[config.mk]
export PLATFORM = ihp-sg13g2
export DESIGN_NAME = mix_engine
export DESIGN_NICKNAME = d
export VERILOG_FILES = /design/src/rtl/mix_engine.sv
export SDC_FILE = /design/constraint.sdc
export NUM_CORES = 2
export LEC_CHECK = 0
export ABC_AREA = 1
export BUFFER_PORTS_ARGS = -buffer_cell sg13g2_buf_2
export CAP_MARGIN = 15
export CORE_UTILIZATION = 60
export CTS_BUF_LIST = sg13g2_buf_2
export CTS_CLUSTER_SIZE = 8
export DETAILED_ROUTE_END_ITERATION = 16
export PLACE_DENSITY = 0.76
export SYNTH_ARGS = -nofsm -noshare
export SYNTH_HDL_FRONTEND = slang
export SYNTH_SLANG_ARGS = --single-unit
[constraint.sdc]
create_clock -name clk -period 17.7 [get_ports clk]
set_input_delay 3.54 -clock clk [delete_from_list [all_inputs] [get_ports clk]]
set_output_delay 3.54 -clock clk [all_outputs]
set_load 0.01 [all_outputs]
[src/rtl/mix_engine.sv]
// ============================================================================
// Module   : mix_engine
// Purpose  : Multi-lane iterative mixing engine with a start/done handshake.
//            The optional xor-shift step is enabled by defining MIX_XSHIFT_EN.
// Revision : 1.0 - initial release
// ============================================================================
`default_nettype none

module mix_engine #(
    parameter int WIDTH  = 32,
    parameter int LANES  = 8,
    parameter int ROUNDS = 16,
    parameter int SHL    = 16
) (
    input  logic                         clk,
    input  logic                         rst_n,
    input  logic                         start,
    input  logic [LANES*WIDTH-1:0]       seed_in,
    output logic                         ready,
    output logic                         busy,
    output logic                         done,
    output logic [LANES*WIDTH-1:0]       state_out,
    output logic [$clog2(ROUNDS+1)-1:0]  round_cnt
);

    localparam int c_CNT_W = $clog2(ROUNDS + 1);

    generate
        if (WIDTH < 8 || LANES < 4 || ROUNDS < 1 || SHL >= WIDTH) begin : g_param_check
            $error("mix_engine: illegal parameterisation");
        end
    endgenerate

    typedef enum logic [1:0] {
        S_IDLE = 2'd0,
        S_RUN  = 2'd1,
        S_DONE = 2'd2
    } state_t;

    state_t                         r_state;
    state_t                         w_state_nxt;
    logic [LANES-1:0][WIDTH-1:0]    r_lanes;
    logic [LANES-1:0][WIDTH-1:0]    w_lanes_nxt;
    logic [LANES-1:0][WIDTH-1:0]    w_round;
    logic [c_CNT_W-1:0]             r_cnt;
    logic [c_CNT_W-1:0]             w_cnt_nxt;
    logic [c_CNT_W-1:0]             w_cnt_inc;

    // One full round; the chain steps deliberately reuse lanes already updated
    // earlier in the same loop.
    function automatic logic [LANES-1:0][WIDTH-1:0] f_round(
        input logic [LANES-1:0][WIDTH-1:0] s
    );
        logic [LANES-1:0][WIDTH-1:0] o;
        o = s;
        for (int i = 0; i < LANES; i++) begin
            o[i] = o[i] + WIDTH'(i);
        end
        for (int i = 0; i < LANES; i++) begin
            o[i] = o[i] + o[(i + LANES - 1) % LANES] - o[(i + LANES - 2) % LANES];
        end
`ifdef MIX_XSHIFT_EN
        for (int i = 0; i < LANES; i++) begin
            o[i] = o[i] ^ (o[(i + LANES / 2) % LANES] << SHL);
        end
`else
`endif
        for (int i = 0; i < LANES; i++) begin
            o[i] = o[i] * WIDTH'(2 * i + 3) + WIDTH'(i + 1);
        end
        return o;
    endfunction

    assign w_round   = f_round(r_lanes);
    assign w_cnt_inc = r_cnt + c_CNT_W'(1);

    always_ff @(posedge clk or negedge rst_n) begin
        if (!rst_n) begin
            r_state <= S_IDLE;
            r_lanes <= '0;
            r_cnt   <= '0;
        end else begin
            r_state <= w_state_nxt;
            r_lanes <= w_lanes_nxt;
            r_cnt   <= w_cnt_nxt;
        end
    end

    always_comb begin
        w_state_nxt = r_state;
        w_lanes_nxt = r_lanes;
        w_cnt_nxt   = r_cnt;
        case (r_state)
            S_IDLE: begin
                if (start) begin
                    w_state_nxt = S_RUN;
                    w_lanes_nxt = seed_in;
                    w_cnt_nxt   = '0;
                end
            end
            S_RUN: begin
                w_lanes_nxt = w_round;
                w_cnt_nxt   = w_cnt_inc;
                if (w_cnt_inc == c_CNT_W'(ROUNDS)) begin
                    w_state_nxt = S_DONE;
                end
            end
            S_DONE: begin
                w_state_nxt = S_IDLE;
            end
            default: begin
                w_state_nxt = S_IDLE;
            end
        endcase
    end

    assign ready     = (r_state == S_IDLE);
    assign busy      = (r_state == S_RUN);
    assign done      = (r_state == S_DONE);
    assign state_out = r_lanes;
    assign round_cnt = r_cnt;

endmodule

`default_nettype wire

Word level (Yosys, flattened, before mapping)
Cells that the tools add are included.
{"block": "totals", "register_bits": 263, "in_bits": 259, "elab_cells": 66}
{"block": "op_classes", "n_addsub": 32, "mul": 8, "eq_ne": 5, "mux": 7, "n_reduce_logical": 4}
{"op": "one-hot mux 256 bit (2 select lines)", "n": 1}
{"op": "adder 32 x 3 -> 32 bit (second input constant)", "n": 8}
{"op": "adder 32 bit", "n": 8}
{"op": "two-way mux 256 bit", "n": 1}
{"op": "subtractor 32 bit", "n": 8}
{"op": "adder 32 x 2 -> 32 bit (second input constant)", "n": 4}
{"op": "multiplier 32 x 4 -> 32 bit (second input constant)", "n": 4}
{"op": "adder 32 x 1 -> 32 bit (second input constant)", "n": 2}
{"op": "multiplier 32 x 3 -> 32 bit (second input constant)", "n": 2}
{"op": "adder 32 x 4 -> 32 bit (second input constant)", "n": 1}
{"op": "multiplier 32 x 2 -> 32 bit (second input constant)", "n": 1}
{"op": "multiplier 32 x 5 -> 32 bit (second input constant)", "n": 1}
{"op": "one-hot mux 5 bit (2 select lines)", "n": 1}
{"op": "adder 5 x 1 -> 5 bit (second input constant)", "n": 1}
{"op": "equality test 5 bit (second input constant)", "n": 1}
{"op": "two-way mux 5 bit", "n": 1}
{"op": "two-way mux 2 bit", "n": 2}
{"op": "one-hot mux 2 bit (2 select lines)", "n": 1}
{"op": "AND reduction 2 bit", "n": 2}
{"op": "equality test 2 x 1 -> 1 bit (second input constant)", "n": 1}
{"op": "equality test 2 bit (second input constant)", "n": 1}
{"op": "logical NOT 2 bit", "n": 1}
{"op": "!= test 2 x 1 -> 1 bit (second input constant)", "n": 1}
{"op": "!= test 2 bit (second input constant)", "n": 1}
{"op": "nonzero test 2 bit", "n": 1}

Logic depth before layout (Yosys ltp)
{"block": "logic_depth", "depth_word": 20, "mapped_depth": 133, "ltp_nobuf": 119}

Least setup slack after synthesis
No wires, ideal clock.
{"block": "synth_path", "kind": "reg2reg", "startpoint": "register r_lanes (netlist bit state_out[193])", "endpoint": "register r_lanes (netlist bit state_out[255])", "setup_time_ns": 0.118, "arrival_time_ns": 8.283, "slack_ns": 9.299, "path_stages_with_launch": 108, "cell_sequence": "dfrbpq_1 > buf_16 > inv_8 > nand2_2 > nand3_1 > buf_4 > inv_4 > nand3_1 > buf_2 > nand3b_1 > buf_4 > xnor2_1 > xnor2_1 > xnor2_1 > nand2b_1 > nand2_2 > nor2_1 > nand2_2 > [72 not listed] > nand2_1 > xor2_1 > xor2_1 > xnor2_1 > xnor2_1 > xnor2_1 > nand3_1 > nand2_2 > nand2_2 > nand2_2 > nand3_1 > buf_4 > nand2_2 > nand2_2 > nand2_2 > nand3_1 > nand2_2 > nand2_2"}
{"block": "synth_between", "elab_chain_len": 19}
{"element": "start: declaration", "line": "42", "source": "logic [LANES-1:0][WIDTH-1:0] r_lanes;"}
{"element": "start signal: assignment", "line": "84", "source": "r_lanes <= w_lanes_nxt;"}
{"element": "adder 32 x 3 -> 32 bit *", "line": "57", "source": "o[i] = o[i] + WIDTH'(i);"}
{"element": "subtractor 32 bit", "line": "60", "source": "o[i] = o[i] + o[(i + LANES - 1) % LANES] - o[(i + LANES - 2) % LANES];"}
{"element": "adder 32 bit", "line": "60"}
{"element": "subtractor 32 bit", "line": "60"}
{"element": "adder 32 bit", "line": "60"}
{"element": "subtractor 32 bit", "line": "60"}
{"element": "adder 32 bit", "line": "60"}
{"element": "subtractor 32 bit", "line": "60"}
{"element": "[3 not listed]"}
{"element": "subtractor 32 bit", "line": "60"}
{"element": "adder 32 bit", "line": "60"}
{"element": "subtractor 32 bit", "line": "60"}
{"element": "adder 32 bit", "line": "60"}
{"element": "subtractor 32 bit *", "line": "60"}
{"element": "multiplier 32 x 5 -> 32 bit *", "line": "69", "source": "o[i] = o[i] * WIDTH'(2 * i + 3) + WIDTH'(i + 1);"}
{"element": "adder 32 x 4 -> 32 bit *", "line": "69"}
{"element": "one-hot mux 256 bit (2 select lines) *", "line": "93", "source": "case (r_state)"}
Mark *: on every way between the ends. The rest lies on a longest branch, timed or not.
A chain may end at the register's enable or synchronous reset.

Worst setup path in the final report
{"block": "layout_path", "startpoint": "register r_lanes (netlist bit state_out[194])", "endpoint": "register r_lanes (netlist bit state_out[255])"}
The elaborated chain is that of the path after synthesis.

==> impl_metrics.tcl <==
set metrics [dict create \
    gr-total-overflow 0 \
    vias 60900 \
    core_area_um2 171000 \
    fp-row-count 109 \
    crit_type "reg -> reg" \
    yosysSeqAreaShare_pct 12.4 \
    startpoint "state_out[194]$_DFFE_PN0P_" \
    hold_path_class "reg -> reg" \
    r2r-start "state_out[194]$_DFFE_PN0P_" \
    antenna_found_initial 2 \
    synth.most_common_cell "nand2_1" \
    synth_mux_area_share_pct 0 \
    ys_ff_latch 263 \
    pin_count 523 \
    clockBufferDepth 3 \
    cts.htree.levels 4 \
    violations "fanout limit" \
    grt_usage_pct 16.0 \
    crit_required_ns 18.29 \
    ys.flop_type "dfrbpq_1" \
    gp_congestion 0.562 \
    period_needed_ns 11.58 \
    synth_area_leader_cell "xnor2_1" \
    status "finished, violations left" \
    final_max_slew_viol_count 0 \
    r2r_slack_ns 6.12 \
    synth_top_area_share_pct 14.2 \
    timing.hold.ws_ns 0.313 \
    final_nets 10200 \
    worst_path_largest_cell_delay_ns 0.46 \
    cp_common_cell "nand2_1" \
    yosys.area_share.xor_xnor_pct 18.3 \
    syn_inst 9836 \
    hpwl_um 227000 \
    r2r_cells 82 \
    drv_cap 0 \
    start_kind "register" \
    rsz0062_at_grt "no" \
    wire_per_inst_um 25.7 \
    syn-cell-area_um2 104000 \
    fmax_ghz 0.0864 \
    final_hold_viol_count 0 \
    grt_max_degree 17 \
    area_growth_pct -1.30 \
    io_buffers 522 \
    synth_cell_types 35 \
    critPathSlowestCell "xnor2_1" \
    dieHeight_um 451 \
    tightest_slew_ns 0.861 \
    cts_hold_buf 0 \
    synth_top_cells_by_count "nand2_1 (1952), inv_1 (1179), xnor2_1 (1011)" \
    cp.arrival_ns 12.17 \
    ctsResizeCount 0 \
    min_path_cells 2 \
    min_period_over_period_pct 65.4 \
    r2r-end "state_out[255]$_DFFE_PN0P_" \
    drtAntennaViolNets 0 \
    layout-drive-gt1-share_pct 15.1 \
    synth-compound-area-share_pct 14.1 \
    grt_pass1_wl_um 385000 \
    routed_wl_um 258000 \
    cts_tree "done" \
    grt_pass1_vias 56500 \
    end_kind "register" \
    dieArea_um2 203000 \
    drtPass1Iterations 5 \
    postLayoutCoreUtil_pct 59.8 \
    num_tap_cells 0 \
    cts_buffers 85 \
    drv_fanout 1 \
    clk_latency_ns 0.71 \
    clkTransAtPathRegs_ns 0.07 \
    skew_ns 0.0565 \
    placed_area_um2 101000 \
    finalSetupTns_ns 0 \
    finalSetupViolations 0 \
    dieWidth_um 451 \
    synth_simple_gate_area_share_pct 39.6 \
    cts_root_buf "buf_2" \
    netlist_top_cells_area "xnor2_1 (14%), nand2_1 (14%), dfrbpq_1 (12%)" \
    drc 0 \
    synth_nets 10100 \
    start_util_pct 60.6 \
    slew_headroom_pct 65.7 \
    synth_comb_area_leader "simple AND/OR/NAND/NOR gates" \
    yosys_warnings 1 \
    drt-initial-drc-count 4282 \
    endpoint "state_out[255]$_DFFE_PN0P_" \
    num_antenna_cells 0 \
    cts_sinks 263 \
    avgSynthCellArea_um2 10.5 \
    cts_setup_buffers 0 \
    stdcell_area_um2 102000 \
    critPathMaxFanout 8 \
    vias_per_cell 6.08 \
]
-- flip-flops by register name, summed over array words and instances, names as in the netlist --
name,count
state_out,256
round_cnt,5
r_state,2
-- how the worst min path moves through the flow --
stage                                   startpoint                  endpoint  slack, ns
after floorplan           round_cnt[3]$_DFFE_PN0P_  round_cnt[3]$_DFFE_PN0P_       0.30
after global placement    round_cnt[3]$_DFFE_PN0P_  round_cnt[3]$_DFFE_PN0P_       0.29
after detailed placement  round_cnt[3]$_DFFE_PN0P_  round_cnt[3]$_DFFE_PN0P_       0.29
after CTS                 round_cnt[3]$_DFFE_PN0P_  round_cnt[3]$_DFFE_PN0P_       0.31
after global routing      round_cnt[3]$_DFFE_PN0P_  round_cnt[3]$_DFFE_PN0P_       0.33
final                     round_cnt[3]$_DFFE_PN0P_  round_cnt[3]$_DFFE_PN0P_       0.31
-- stage by stage --
step | worst slack (ns) | cells
floorplan | 9.30 | 9836
detailed placement | 6.33 | 9882
CTS | 6.26 | 10000
finish | 6.12 | 10000
global route | 4.92 | 10000
global placement | 6.65 | 9882
-- kinds of logic after synthesis --
family,Yosys count
xor+xnor,1309
flops,263
simple gates,4821
buf+inv,1982
compound gates,1461
-- final cells by class --
cell class / instances / area (um^2)
Sequential cell: 263 / 12900
Multi-Input combinational cell: 7591 / 74600
Timing Repair Buffer: 763 / 6480
Fill cell: 10300 / 68800
Clock inverter: 42 / 259
Inverter: 1265 / 7180
Clock buffer: 97 / 880
-- cell usage in the layout (no fill, tap or decap), drive strengths merged, types with 24 or more instances in the layout --
master / instances
nand4: 30
nand2: 2586
nor3: 24
and2: 74
o21ai: 717
xnor2: 1011
a22oi: 34
dfrbpq: 263
nand3b: 34
nor2b: 190
nand2b: 378
inv: 1307
buf: 860
xor2: 298
nor2: 640
a21o: 285
a21oi: 421
nand3: 844
-- routing by layer --
| metal | global-route usage (%) | routed length [um] |
|---|---|---|
| Metal5 | 0 | 413 |
| Metal4 | 1.01 | 19200 |
| Metal3 | 26.0 | 114000 |
| Metal2 | 38.0 | 124000 |
-- worst max-delay path: cells and delay by family, from the launching register on --
family          cells  cell delay [ns]
compound gates      2             0.21
buf+inv             6             0.32
xor+xnor           12             3.08
flops               1             0.27
simple gates       62             7.61
Power is left out: the tool's default activity adds up to more than one toggle a clock period on the data nets, which glitch-free logic cannot reach.
